==> config.mk <==
export PLATFORM = ihp-sg13g2
export DESIGN_NAME = obstacle_field
export DESIGN_NICKNAME = d
export VERILOG_FILES = /design/src/rtl/dino_pkg.sv /design/src/rtl/dino_lfsr.sv /design/src/rtl/obstacle_field.sv
export SDC_FILE = /design/constraint.sdc
export NUM_CORES = 1
export LEC_CHECK = 0
export BUFFER_PORTS_ARGS = -buffer_cell sg13g2_buf_2
export CORE_ASPECT_RATIO = 1.5
export CORE_UTILIZATION = 56
export CTS_CLUSTER_SIZE = 5
export DETAILED_ROUTE_END_ITERATION = 7
export GPL_ROUTABILITY_DRIVEN = 0
export PLACE_DENSITY = 0.79
export SETUP_SLACK_MARGIN = 0.05
export SYNTH_ARGS = -nofsm -noshare
export SYNTH_HDL_FRONTEND = slang
export SYNTH_HIERARCHICAL = 1
export SYNTH_SLANG_ARGS = --single-unit
==> constraint.sdc <==
create_clock -name clk -period 2.08 [get_ports clk]
set_input_delay 0.208 -clock clk [delete_from_list [all_inputs] [get_ports clk]]
set_output_delay 0.208 -clock clk [all_outputs]
set_load 0.05 [all_outputs]
==> src/rtl/dino_pkg.sv <==
// Shared definitions for the dino game: LFSR constants and obstacle kinds.
package dino_pkg;

  localparam int unsigned LFSR_W = 16;
  localparam logic [LFSR_W-1:0] LFSR_TAPS = 16'hB400;
  localparam logic [LFSR_W-1:0] DEFAULT_SEED = 16'hACE1;

  typedef enum logic [1:0] {
    OBS_NONE,
    OBS_GROUND,
    OBS_AIR
  } obstacle_t;

endpackage

==> src/rtl/dino_lfsr.sv <==
// 16-bit right-shifting Galois LFSR; advances once per cycle with step high.
module dino_lfsr
  import dino_pkg::*;
#(
  parameter logic [LFSR_W-1:0] SEED = DEFAULT_SEED
) (
  input  logic              clk,
  input  logic              rst_n,
  input  logic              step,
  output logic [LFSR_W-1:0] value
);

  logic [LFSR_W-1:0] lfsr_q;
  logic [LFSR_W-1:0] lfsr_d;

  always_comb begin
    lfsr_d = lfsr_q;
    if (step) begin
      lfsr_d = (lfsr_q >> 1) ^ (lfsr_q[0] ? LFSR_TAPS : '0);
    end
  end

  always_ff @(posedge clk or negedge rst_n) begin
    if (!rst_n) begin
      lfsr_q <= SEED;
    end else begin
      lfsr_q <= lfsr_d;
    end
  end

  assign value = lfsr_q;

endmodule

==> src/rtl/obstacle_field.sv <==
// Two-row obstacle scroller: prescaled shifts, LFSR-driven spawns with a
// minimum gap between obstacles.
module obstacle_field
  import dino_pkg::*;
#(
  parameter int unsigned       WIDTH   = 16,
  parameter int unsigned       MIN_GAP = 2,
  parameter int unsigned       SPEED_W = 4,
  parameter logic [LFSR_W-1:0] SEED    = DEFAULT_SEED
) (
  input  logic               clk,
  input  logic               rst_n,
  input  logic               en,
  input  logic               clear,
  input  logic [SPEED_W-1:0] speed,
  input  logic [3:0]         density,
  output logic [WIDTH-1:0]   ground,
  output logic [WIDTH-1:0]   air,
  output logic               shift_pulse,
  output logic               spawned
);

  localparam int unsigned GAP_W = 4;
  localparam logic [GAP_W-1:0] GAP_RELOAD = GAP_W'(MIN_GAP);

  logic [SPEED_W-1:0] tick_q, tick_d;
  logic [GAP_W-1:0]   gap_q, gap_d;
  logic [WIDTH-1:0]   ground_q, ground_d;
  logic [WIDTH-1:0]   air_q, air_d;
  logic               shift_q, shift_d;
  logic               spawned_q, spawned_d;
  logic               step_c;
  logic [LFSR_W-1:0]  lfsr_c;
  obstacle_t          obs_c;
  logic               lfsr_unused;

  dino_lfsr #(
    .SEED (SEED)
  ) u_lfsr (
    .clk   (clk),
    .rst_n (rst_n),
    .step  (step_c),
    .value (lfsr_c)
  );

  // Only the low five LFSR bits steer spawning; the rest feed the sequence.
  assign lfsr_unused = ^lfsr_c[LFSR_W-1:5];

  always_comb begin
    tick_d    = tick_q;
    gap_d     = gap_q;
    ground_d  = ground_q;
    air_d     = air_q;
    shift_d   = 1'b0;
    spawned_d = 1'b0;
    step_c    = 1'b0;
    obs_c     = OBS_NONE;
    if (clear) begin
      tick_d   = '0;
      gap_d    = GAP_RELOAD;
      ground_d = '0;
      air_d    = '0;
    end else if (en) begin
      // >= so a speed reduced below the running count fires immediately
      if (tick_q >= speed) begin
        tick_d  = '0;
        shift_d = 1'b1;
        step_c  = 1'b1;
        if ((gap_q == '0) && (lfsr_c[3:0] < density)) begin
          obs_c     = lfsr_c[4] ? OBS_AIR : OBS_GROUND;
          spawned_d = 1'b1;
          gap_d     = GAP_RELOAD;
        end else if (gap_q != '0) begin
          gap_d = gap_q - GAP_W'(1);
        end
        ground_d = {ground_q[WIDTH-2:0], obs_c == OBS_GROUND};
        air_d    = {air_q[WIDTH-2:0], obs_c == OBS_AIR};
      end else begin
        tick_d = tick_q + SPEED_W'(1);
      end
    end
  end

  always_ff @(posedge clk or negedge rst_n) begin
    if (!rst_n) begin
      tick_q    <= '0;
      gap_q     <= GAP_RELOAD;
      ground_q  <= '0;
      air_q     <= '0;
      shift_q   <= 1'b0;
      spawned_q <= 1'b0;
    end else begin
      tick_q    <= tick_d;
      gap_q     <= gap_d;
      ground_q  <= ground_d;
      air_q     <= air_d;
      shift_q   <= shift_d;
      spawned_q <= spawned_d;
    end
  end

  assign ground      = ground_q;
  assign air         = air_q;
  assign shift_pulse = shift_q;
  assign spawned     = spawned_q;

endmodule

=== Yosys cells after proc, flatten, opt, wreduce, memory -nomap -nowiden ===
Cells that the tools add are included.

* Input port bits: 12
* Register bits: 58
* Output and inout port bits: 34

* Add/sub/neg operators: 2
* Equal/unequal tests: 2
* Multiplexer cells: 27
* $lt $le $gt $ge: 2
* Reductions and logical operators: 8
* Bitwise logic cells: 1

{| class="wikitable"
|+ Operator list
! operator !! number
|-
| two-way mux 16 bit || 7
|-
| two-way mux 4 bit || 8
|-
| bitwise XOR 15 x 16 -> 16 bit || 1
|-
| two-way mux 2 bit || 5
|-
| two-way mux 1 bit || 7
|-
| adder 4 x 1 -> 4 bit, second input constant || 1
|-
| greater-or-equal comparator 4 bit || 1
|-
| logical NOT 4 bit || 1
|-
| < comparator 4 bit || 1
|-
| nonzero test 2 bit || 2
|-
| nonzero test 4 bit || 1
|-
| subtractor 4 x 1 -> 4 bit, second input constant || 1
|-
| AND reduction 3 bit || 1
|-
| nonzero test 3 bit || 1
|-
| equality test 2 x 1 -> 1 bit, second input constant || 1
|-
| equality test 2 bit, second input constant || 1
|-
| AND reduction 2 bit || 1
|-
| logical AND 1 bit || 1
|}

=== Logic depth before layout (Yosys ltp) ===
Gate-level depths: netlist (run 1).

* Depth in word-level cells: 10
* Depth in mapped cells: 9
* Depth with buffers taken out: 7

=== Cells and area by module ===
The synthesis (run 1) kept the hierarchy.

{| class="wikitable"
|+ Modules (own cells, without submodules)
! module !! cells an instance !! area each (um2) !! times used
|-
| obstacle_field || 212 || 3536.2 || 1
|-
| dino_lfsr || 54 || 1268.3 || 1
|}

=== Worst setup path before layout (run 1) ===
No wires, ideal clock.

* Path type: input to register
* Start point: input speed[0]
* End point: register u_lfsr.lfsr_q[10] (netlist: u_lfsr/value[10])
* Buffers on the path: 3
* Stages on the path: 8
* Data arrival time: 1.231 ns
* Path slack: 0.727 ns
* Cell sequence: nor2b_1 -> o21ai_1 -> nand4_1 -> a21oi_1 -> buf_2 -> buf_16 -> buf_16 -> mux2_1

* Longest elaborated chain between the ends: 4

{| class="wikitable"
|+ RTL lines
! item !! line !! source
|-
| start: declaration || obstacle_field.sv:15 || <nowiki>input logic [SPEED_W-1:0] speed,</nowiki>
|-
| greater-or-equal comparator 4 bit || obstacle_field.sv:65 || <nowiki>if (tick_q >= speed) begin</nowiki>
|-
| two-way mux 1 bit (3 in a row) || - ||
|-
| named net shift_d || obstacle_field.sv:30 || <nowiki>logic shift_q, shift_d;</nowiki>
|-
| end signal: assignment || dino_lfsr.sv:27 || <nowiki>lfsr_q <= lfsr_d;</nowiki>
|-
| end: declaration || dino_lfsr.sv:13 || <nowiki>logic [LFSR_W-1:0] lfsr_q;</nowiki>
|}

The timed path passes the listed nets, and every way through them passes these cells.
A chain may end at the register's enable or synchronous reset.

=== Worst setup path after layout (run 1) ===
* Start point: register tick_q[1]
* End point: register u_lfsr.lfsr_q[10] (netlist: u_lfsr/value[10])

* Longest elaborated chain between the ends: 4

{| class="wikitable"
|+ RTL lines
! item !! line !! source
|-
| start: declaration || obstacle_field.sv:26 || <nowiki>logic [SPEED_W-1:0] tick_q, tick_d;</nowiki>
|-
| start signal: assignment || obstacle_field.sv:93 || <nowiki>tick_q <= tick_d;</nowiki>
|-
| greater-or-equal comparator 4 bit || obstacle_field.sv:65 ||
|-
| two-way mux 1 bit || obstacle_field.sv:65 ||
|-
| two-way mux 1 bit || obstacle_field.sv:63 || <nowiki>end else if (en) begin</nowiki>
|-
| two-way mux 1 bit || obstacle_field.sv:58 || <nowiki>if (clear) begin</nowiki>
|}

No other way between the ends.

==> results by group, run 1 <==
Outcome
  – Status: finished, violations left
  – Failing checks: max-fanout violations

Routing
  – Initial drt markers: roughly 110
  – Via-to-Cell Ratio: 5.48
  – DR WL/cell: 20.8 um
  – Vias after detailed routing: roughly 1900
  – Router iterations before antenna repair: 4
  – Drc violations: 0
  – Antenna-violating nets left: 0
  – Detailed Route WL: 7180 um

Global routing
  – GRT overflow: 0
  – First-pass GRT wire length: 11500 um
  – Number of global-route vias before repair: 1912
  – Pin count of the biggest net entering global routing: 17
  – Overall global routing resource usage: 6.62%
  – Antenna violations before repair: 0

Pwr
  – PwrDens: about 500 nW/um^2
  – VDD IR max: ~5000 uV
  – Lkg Pwr: 200 nW

Clocking
  – Clock Latency Late Sink: approximately 330 ps
  – # resized after CTS: 0
  – Clock sinks: 58
  – CTS clk-pin slew, worst paths: about 30 ps
  – CTS root buf: buf_4
  – TritonCTS clock tree: done
  – Hold_buf cts: 0
  – Post-CTS setup buffer count: 0
  – Max Root-Sink Buffers: 2
  – Cts bufs inserted: 17
  – H-Tree Depth: 4

Timing
  – Final Hold Viols: 0
  – Number of max-fanout violations in the final report: 1
  – Clock skew: roughly 5.3 ps
  – Relative slew slack: 88.6%
  – # setup viols final: 0
  – Final slew viol count: 0
  – Clock period minus worst slack: between 1500 and 2000 ps
  – Setup repair after global routing missed its margin: no
  – Final worst path period share: approximately 75%
  – Final setup TNS: 0 ps
  – Worst-margin pin slew: between 200 and 300 ps
  – Fmax: between 600 and 700 MHz

Floorplanning
  – Die area: 16400 um^2
  – Die Width: about 110 um
  – Core area: 8210 um^2
  – Ports: 46
  – Die H: about 150 um
  – N_taps: 0
  – FP Rows: 29
  – Initial Utilization: between 50% and 60%

Worst hold path
  – Hold Path Class: in -> async

Flow run
  – Max-cap violations: 0

Synth
  – Yosys warning count: 4
  – Mapped Area: about 4800 um^2
  – Syn_nets: 275
  – Synth Instances: between 200 and 300
  – Syn avg cell area: 18.2 um^2

Setup path
  – CP max FO: 7
  – CP endpoint kind: flop
  – WP data required: 2290 ps
  – WP data arrival: approximately 1800 ps
  – CP Class: reg -> reg
  – Critical path launch point type: flop

Final layout
  – Share of cells above drive strength 1: ~20%
  – Synth-to-Final Area Change: 16.1%
  – Final-stage net count: ~350
  – Fin cells: around 350
  – N_diodes: 0

Place
  – Hpwl dp: approximately 5500 um
  – Placed Instances: ~320
  – Input/output buffers: 45
==> metal layers <==
layer | vias up | wire [um] | share of wire (%) | GRT usage (%)
Metal5 | - | 0 | 0 | 0
Metal1 | 1052 | - | - | -
Metal2 | 826 | 4010 | 56 | 17.3
Metal4 | 0 | 50 | 0.70 | 0
Metal3 | 14 | 3110 | 43 | 10.1
==> path summary, 6_finish.rpt <==
path	start	to	slack, ps	depth (start not counted)
min in group clk	en	tick_q[0]	140	3
hold reg to reg	u_lfsr/value[8]	u_lfsr/value[7]	270	1
max in group asynchronous	rst_n	ground[15]	1370	4
hold / removal	rst_n	u_lfsr/value[9]	90	1
setup reg to reg	tick_q[1]	u_lfsr/value[10]	510	7
setup / recovery	tick_q[1]	u_lfsr/value[10]	510	7
==> through the flow <==
stage | instance area [um^2] | utilization [%] | hold WS, ps | total power, mW | setup WS [ps]
3_3_place_gp | 5140 | 62.6 | 262 | 1.89 | 533
4_1_cts | 5560 | 67.7 | 84.6 | 2.80 | 528
5_1_grt | 5560 | 67.7 | 70.1 | 2.88 | 323
3_5_place_dp | 5140 | 62.6 | 265 | 1.90 | 476
6_report | 5560 | 67.7 | 94.6 | 2.78 | 511
2_1_floorplan | 4790 | - | 247 | 1.85 | 727
==> report_power, final <==
group          internal (mW)  switching (mW)
logic                 0.0873          0.0812
clock network          0.586           0.309
registers               1.67          0.0491
==> flip-flops by register name, summed over array words and instances, names as in the netlist <==
register / flops
gap_q: 4
u_lfsr/value: 16
shift_pulse: 1
ground: 16
tick_q: 4
spawned: 1
air: 16
==> cell usage in the layout (no fill, tap or decap), types with 5 or more instances in the layout <==
cell and count:
dfrbpq_1 58, inv_1 47, buf_2 46, o21ai_1 42, nand2_1 37, buf_1 24
buf_8 16, a21oi_1 14, nor2_1 11, nor2b_1 7, xnor2_1 6, nand2b_1 6
mux2_1 5
==> area by class of cell <==
class                      instances  area (um^2)
timing repair buffer              70          591
inverter                          41          223
clock inverter                     6         32.7
clock buffer                      17          392
sequential                        58         2840
fill                             387         2650
multi-input combinational        153         1480
==> worst max-delay path, stage by stage, from the launching register on <==
cell and delay (ps):
dfrbpq_1 200, inv_1 70, o21ai_1 100, nand4_1 280, a21oi_1 250, buf_1 170
buf_1 180, mux2_1 190
Power figures use the tool's default switching activity.
==> run 2: changes to the inputs <==
--- a/config.mk
+++ b/config.mk
@@ -5,13 +5,14 @@
 export SDC_FILE = /design/constraint.sdc
 export NUM_CORES = 1
 export LEC_CHECK = 0
+export ABC_AREA = 1
 export BUFFER_PORTS_ARGS = -buffer_cell sg13g2_buf_2
 export CORE_ASPECT_RATIO = 1.5
-export CORE_UTILIZATION = 56
+export CORE_UTILIZATION = 51
 export CTS_CLUSTER_SIZE = 5
 export DETAILED_ROUTE_END_ITERATION = 7
 export GPL_ROUTABILITY_DRIVEN = 0
-export PLACE_DENSITY = 0.79
+export PLACE_DENSITY = 0.75
 export SETUP_SLACK_MARGIN = 0.05
 export SYNTH_ARGS = -nofsm -noshare
 export SYNTH_HDL_FRONTEND = slang
==> constraint.sdc (replaced) <==
create_clock -name clk -period 1.3 [get_ports clk]
set_input_delay 0.13 -clock clk [delete_from_list [all_inputs] [get_ports clk]]
set_output_delay 0.13 -clock clk [all_outputs]
set_load 0.05 [all_outputs]
==> run 2 against run 1 <==
Effect of this change:
- the run still ends with max-fanout violations unresolved
- fmax rose by 37%
- clock power rose by 61%
- area after synthesis rose by 2.8%
- cell area rose by 4.0%
- global-route usage barely moved
- synthesized cell count rose by 9.5%
- non-clock buffer count rose by 4
- routed wire length rose by 12%
- count of clock-buffer cells in the layout did not move
- register-to-register slack got worse by 360 ps
- setup slack got worse by 360 ps
- first-iteration DRC count rose by 5.6%
- critical path type unchanged
==> results by group, run 2 <==
Floorplanning
  – Die Width: 115 um (+4.3%)
  – Initial Utilization: 52.7% (-5.6 points)
  – N_taps: 0 (unchanged)
  – Core area: 9340 um^2 (+14%)
  – FP Rows: 31 (+6.9%)
  – Ports: 46 (unchanged)
  – Die area: 17900 um^2 (+9.2%)
  – Die H: 155 um (+4.8%)

Worst hold path
  – Worst Hold Depth: 3
  – WHS Endpoint: tick_q[0]
  – HP Start: en
  – Hold Path Class: in -> reg

Routing
  – DR WL/cell: 21.4 um (+3.1%)
  – Initial drt markers: 113 (+5.6%)
  – Router iterations before antenna repair: 4 (unchanged)
  – Vias after detailed routing: 2094 (+11%)
  – Via-to-Cell Ratio: 5.57 (+1.6%)
  – Drc violations: 0 (unchanged)
  – Antenna-violating nets left: 0 (unchanged)
  – Detailed Route WL: 8060 um (+12%)

Setup path
  – CP max FO: 8 (+1)
  – WP data required: 1480 ps (-810 ps)
  – Critical path launch point type: flop
  – R2R depth: 10 (+3)
  – RR Startpoint: tick_q[2]
  – RR Endpoint: air[5]
  – WP data arrival: 1330 ps (-450 ps)
  – R2R Setup Slk: 150 ps (-360 ps)
  – CP endpoint kind: flop
  – CP Class: reg -> reg

Clocking
  – CTS root buf: buf_4
  – Cts bufs inserted: 17 (unchanged)
  – Clock sinks: 58 (unchanged)
  – Clock Latency Late Sink: 320 ps (about the same)
  – CTS clk-pin slew, worst paths: 30 ps (about the same)
  – Post-CTS setup buffer count: 0 (unchanged)
  – H-Tree Depth: 4 (unchanged)
  – Max Root-Sink Buffers: 2 (unchanged)
  – TritonCTS clock tree: done

Synth
  – Synth Instances: 288 (+9.5%)
  – Yosys warning count: 4 (unchanged)
  – Syn avg cell area: 17.1 um^2 (-6.1%)
  – Syn_nets: 300 (+9.1%)
  – Mapped Area: 4920 um^2 (+2.8%)

Pwr
  – VDD IR max: 8240 uV (+66%)
  – PwrDens: 837 nW/um^2 (+67%)
  – Lkg Pwr: 255 nW (+27%)

Place
  – Pre-CTS setup slack: 120 ps (-356 ps)
  – Placed standard-cell area: 5330 um^2 (+3.8%)
  – Hpwl dp: 6230 um (+14%)
  – Input/output buffers: 45 (unchanged)

Final layout
  – Share of cells above drive strength 1: 25.8% (+6.1 points)
  – Fill count: 493 (+27%)
  – Commonest non-fill, non-tap cells in the layout: 57 x dfrbpq_1, 52 x nand2_1, 50 x buf_2
  – Final non-filler cell area: 5780 um^2 (+4.0%)
  – Leading cell type in the layout, fill and taps excluded: dfrbpq_1
  – Synth-to-Final Area Change: 17.5%
  – Final-stage net count: 384 (+8.8%)
  – N_diodes: 0 (unchanged)

Global routing
  – Antenna violations before repair: 0 (unchanged)
  – Number of global-route vias before repair: 2161 (+13%)
  – Pin count of the biggest net entering global routing: 17 (unchanged)
  – First-pass GRT wire length: 13300 um (+15%)
  – Overall global routing resource usage: 6.64% (+0.027 points)
  – GRT overflow: 0 (unchanged)

Timing
  – Final setup TNS: 0 ps (unchanged)
  – Final slew viol count: 0 (unchanged)
  – Number of max-fanout violations in the final report: 1 (unchanged)
  – Clock skew: 4.40 ps (-0.922 ps)
  – Final Hold Viols: 0 (unchanged)
  – Relative slew slack: 90.8% (+2.2 points)
  – Setup repair after global routing missed its margin: no
  – Clock period minus worst slack: 1150 ps (-420 ps)
  – Worst-margin pin slew: 230 ps (-55.7 ps)
  – Fmax: 870 MHz (+37%)
  – Final setup margin: 151 ps (-360 ps)
  – # setup viols final: 0 (unchanged)
  – Final worst path period share: 88.4% (+13 points)

Outcome
  – Failing checks: max-fanout violations
  – Status: finished, violations left

Flow run
  – Max-cap violations: 0 (unchanged)
==> run 2: area by class of cell <==
class | count | area (um^2) | area share (%)
repair buffers | 74 | 651 | 11.3
inverters | 41 | 245 | 4.23
clock buffers | 17 | 392 | 6.78
clock inverters | 6 | 32.7 | 0.565
flip-flops and latches | 58 | 2840 | 49.2
multi-input cells | 180 | 1620 | 28.0
==> run 2: worst max path at each step <==
stage | from | cells after the start | to | slack [ps]
2_1_floorplan | tick_q[3] | 9 | u_lfsr/value[1] | 220
3_3_place_gp | tick_q[3] | 10 | ground[12] | 200
3_5_place_dp | tick_q[2] | 9 | air[6] | 120
4_1_cts | tick_q[2] | 10 | air[5] | 110
5_1_grt | u_lfsr/value[0] | 11 | gap_q[1] | 50
6_report | tick_q[2] | 10 | air[5] | 150
==> run 2: report_power, final <==
group          switching (mW)  total, mW  internal [mW]
clock network           0.506       1.44          0.937
registers               0.125       2.89           2.77
logic                   0.278      0.507          0.228
total                   0.909       4.84           3.93
==> run 2: stage by stage <==
stage	util [%]	total power, mW	std cells	hold slack (ps)
6_report	62.0	4.84	376	50.4
5_1_grt	62.0	5.05	376	37.6
4_1_cts	61.8	4.87	376	37.0
3_5_place_dp	57.1	3.42	352	266
3_3_place_gp	57.1	3.40	352	257
2_1_floorplan	-	3.28	288	227
==> run 2: metal layers <==
| layer | GRT usage, % | share of wire, % | up-vias | wire [um] |
|---|---|---|---|---|
| Metal5 | 0 | 0 | - | 0 |
| Metal4 | 0 | 2.7 | 0 | 217 |
| Metal3 | 9.64 | 39 | 38 | 3180 |
| Metal2 | 18.2 | 58 | 927 | 4670 |
| Metal1 | - | - | 1129 | - |
==> run 2: critical path, stage by stage (launching register included) <==
cell and delay [ps]:
dfrbpq_2 200, xor2_1 110, nor2_1 80, nand2_2 60, nand2_2 40, nand2_2 70, inv_4 60, buf_4 120
buf_4 120, nand2_1 70, o21ai_1 70
==> run 2: what timing repair did <==
item | 4_1_cts | 5_1_grt
endpoints found under the setup margin | 0 | 12
hold endpoints to repair | 2 | 0
hold buffers | 1 | 0
gates resized for setup | 0 | 5
==> run 3: changes to the inputs <==
--- a/config.mk
+++ b/config.mk
@@ -13,6 +13,7 @@
 export DETAILED_ROUTE_END_ITERATION = 7
 export GPL_ROUTABILITY_DRIVEN = 0
 export PLACE_DENSITY = 0.75
+export RECOVER_POWER = 100
 export SETUP_SLACK_MARGIN = 0.05
 export SYNTH_ARGS = -nofsm -noshare
 export SYNTH_HDL_FRONTEND = slang
==> constraint.sdc (replaced) <==
create_clock -name clk -period 1 [get_ports clk]
set_input_delay 0.1 -clock clk [delete_from_list [all_inputs] [get_ports clk]]
set_output_delay 0.1 -clock clk [all_outputs]
set_load 0.05 [all_outputs]
==> run 3 against run 2 <==
Effect of this change:
- the run ends with max-fanout violations, negative setup slack unresolved
- combinational power grew 69%
- clock skew rose by 1.3 ps
- routed wire length rose by 8.4%
- cell count up 6.4%
- register-to-register slack worse by 170 ps
- core utilization is 4.0 points higher
- die area unchanged
- global-route usage is 0.49 points higher
- highest routed layer unchanged
==> results by group, run 3 (synthesis gave the netlist of run 2 again) <==
Floorplanning
  – FP Rows: 31 (unchanged)
  – Ports: 46 (unchanged)
  – N_taps: 0 (unchanged)
  – Die Width: 115 um (unchanged)
  – Die H: 155 um (unchanged)
  – Core area: 9340 um^2 (unchanged)
  – Die area: 17900 um^2 (unchanged)
  – Initial Utilization: 52.7% (unchanged)

Setup path
  – CP endpoint kind: flop
  – CP max FO: 8 (unchanged)
  – Setup crit start: tick_q[3]
  – WP data required: 1210 ps (-270 ps)
  – RR Startpoint: tick_q[3]
  – Critical path launch point type: flop
  – R2R Setup Slk: -20 ps (-170 ps)
  – CP Class: reg -> reg
  – WP data arrival: 1230 ps (-100 ps)

Clocking
  – H-Tree Depth: 4 (unchanged)
  – Max Root-Sink Buffers: 2 (unchanged)
  – Clock Latency Late Sink: 330 ps (about the same)
  – TritonCTS clock tree: done
  – CTS root buf: buf_4
  – Clock sinks: 58 (unchanged)
  – Cts bufs inserted: 17 (unchanged)
  – CTS clk-pin slew, worst paths: 30 ps (about the same)

Timing
  – Worst-margin pin slew: 234 ps (+3.98 ps)
  – Setup repair after global routing missed its margin: yes
  – Final Hold Viols: 0 (unchanged)
  – Number of max-fanout violations in the final report: 1 (unchanged)
  – Relative slew slack: 90.7% (-0.16 points)
  – Final worst path period share: 102% (+13 points)
  – WHS: 38.5 ps (-11.9 ps)
  – Final setup margin: -16.1 ps (-167 ps)
  – Fmax: 984 MHz (+13%)
  – # setup viols final: 11 (+11)
  – Clock skew: 5.69 ps (+1.29 ps)
  – Clock period minus worst slack: 1020 ps (-133 ps)
  – Final slew viol count: 0 (unchanged)

Global routing
  – Metal3 Usage GRT: 9.85% (+0.21 points)
  – Metal4 Track Usage GR: 0% (unchanged)
  – GRT overflow: 0 (unchanged)
  – GR Util Metal2: 20.2% (+2.0 points)
  – Number of global-route vias before repair: 2309 (+6.8%)
  – Pin count of the biggest net entering global routing: 17 (unchanged)
  – Overall global routing resource usage: 7.13% (+0.49 points)
  – Global routing's busiest layer: Metal2
  – First-pass GRT wire length: 14200 um (+7.0%)
  – Antenna violations before repair: 0 (unchanged)

Routing
  – Drc violations: 0 (unchanged)
  – Vias after detailed routing: 2192 (+4.7%)
  – Via-to-Cell Ratio: 5.48 (-1.6%)
  – Antenna-violating nets left: 0 (unchanged)
  – Router iterations before antenna repair: 4 (unchanged)
  – DR WL/cell: 21.9 um (+1.9%)
  – Detailed Route WL: 8740 um (+8.4%)
  – Initial drt markers: 101 (-11%)

Place
  – Pre-CTS setup slack: -63.8 ps (-184 ps)
  – Placed Instances: 364 (+3.4%)
  – Placed standard-cell area: 5550 um^2 (+4.2%)
  – Hpwl dp: 6590 um (+5.8%)
  – Input/output buffers: 45 (unchanged)

Final layout
  – Core Util, Final: 65.9% (+4.0 points)
  – Share of cells above drive strength 1: 26.0% (+0.20 points)
  – Leading cell type in the layout, fill and taps excluded: buf_1
  – N_diodes: 0 (unchanged)
  – Fill count: 486 (-1.4%)
  – Final non-filler cell area: 6150 um^2 (+6.4%)
  – Fin cells: 400 (+6.4%)
  – Commonest non-fill, non-tap cells in the layout: 66 x buf_1, 52 x dfrbpq_1, 42 x nand2_1
  – Final-stage net count: 408 (+6.3%)
  – Synth-to-Final Area Change: 25.0%

Outcome
  – Failing checks: max-fanout violations, negative setup slack
  – Status: finished, violations left

Pwr
  – Lkg Pwr: 235 nW (-7.9%)
  – VDD IR max: 8360 uV (+1.5%)
  – PwrDens: 1060 nW/um^2 (+27%)

Worst hold path
  – Hold Path Class: in -> reg
  – HP Start: clear

Flow run
  – Max-cap violations: 0 (unchanged)
## run 3: cell types whose count changed in the layout (fill, tap and decap cells not counted), moves of 8 or more
cell and delta:
buf_1 +45, buf_2 -34, nand2_1 -10, nor2_1 -10, buf_8 +8, nor2_2 +10
nand2_2 +10
## run 3: final timing paths
kind / to / cells after the start
max in group asynchronous: gap_q[1] / 3
worst max-delay path: u_lfsr/value[3] / 8
worst min register to register: u_lfsr/value[4] / 1
worst min-delay path: gap_q[2] / 4
min in group asynchronous: ground[6] / 1
worst max register to register: u_lfsr/value[3] / 8
## run 3: metal layers
| layer | up-vias | routed length (um) |
|---|---|---|
| Metal3 | 33 | 3340 |
| Metal5 | - | 0 |
| Metal4 | 0 | 189 |
| Metal2 | 967 | 5210 |
| Metal1 | 1192 | - |
## run 3: worst max-delay path, stage by stage, from the launching register on
cell	delay, ps
dfrbpq_2	200
xor2_1	120
nor2_2	70
nand2_2	50
nand2_2	50
nand2_2	70
inv_4	70
buf_8	100
mux2_2	170
## run 3: cell type report
cell class / count / area, um^2 / area share (%)
timing repair buffer: 98 / 931 / 15.1
inverter: 41 / 249 / 4.04
multi-input combinational: 180 / 1700 / 27.6
sequential: 58 / 2850 / 46.3
clock buffer: 17 / 392 / 6.37
clock inverter: 6 / 32.7 / 0.531
## run 3: repair_timing
item	4_1_cts	5_1_grt
hold buffers	1	0
setup endpoints to repair	51	58
pin swaps	3	7
setup buffers	7	5
endpoints found under the hold margin	1	0
gates resized for setup	15	20
## run 3: power breakdown
group | internal, mW | total (mW) | switching (mW)
clock network | 1.22 | 1.88 | 0.663
registers | 3.61 | 3.79 | 0.176
logic | 0.410 | 0.859 | 0.449
total | 5.24 | 6.53 | 1.29
## run 3: through the flow
step | TNS (ps) | power [mW]
2_1_floorplan | -1000 | 4.30
3_3_place_gp | -164 | 4.50
3_5_place_dp | -762 | 4.55
4_1_cts | -25.3 | 6.49
5_1_grt | -2150 | 6.79
6_report | -109 | 6.53
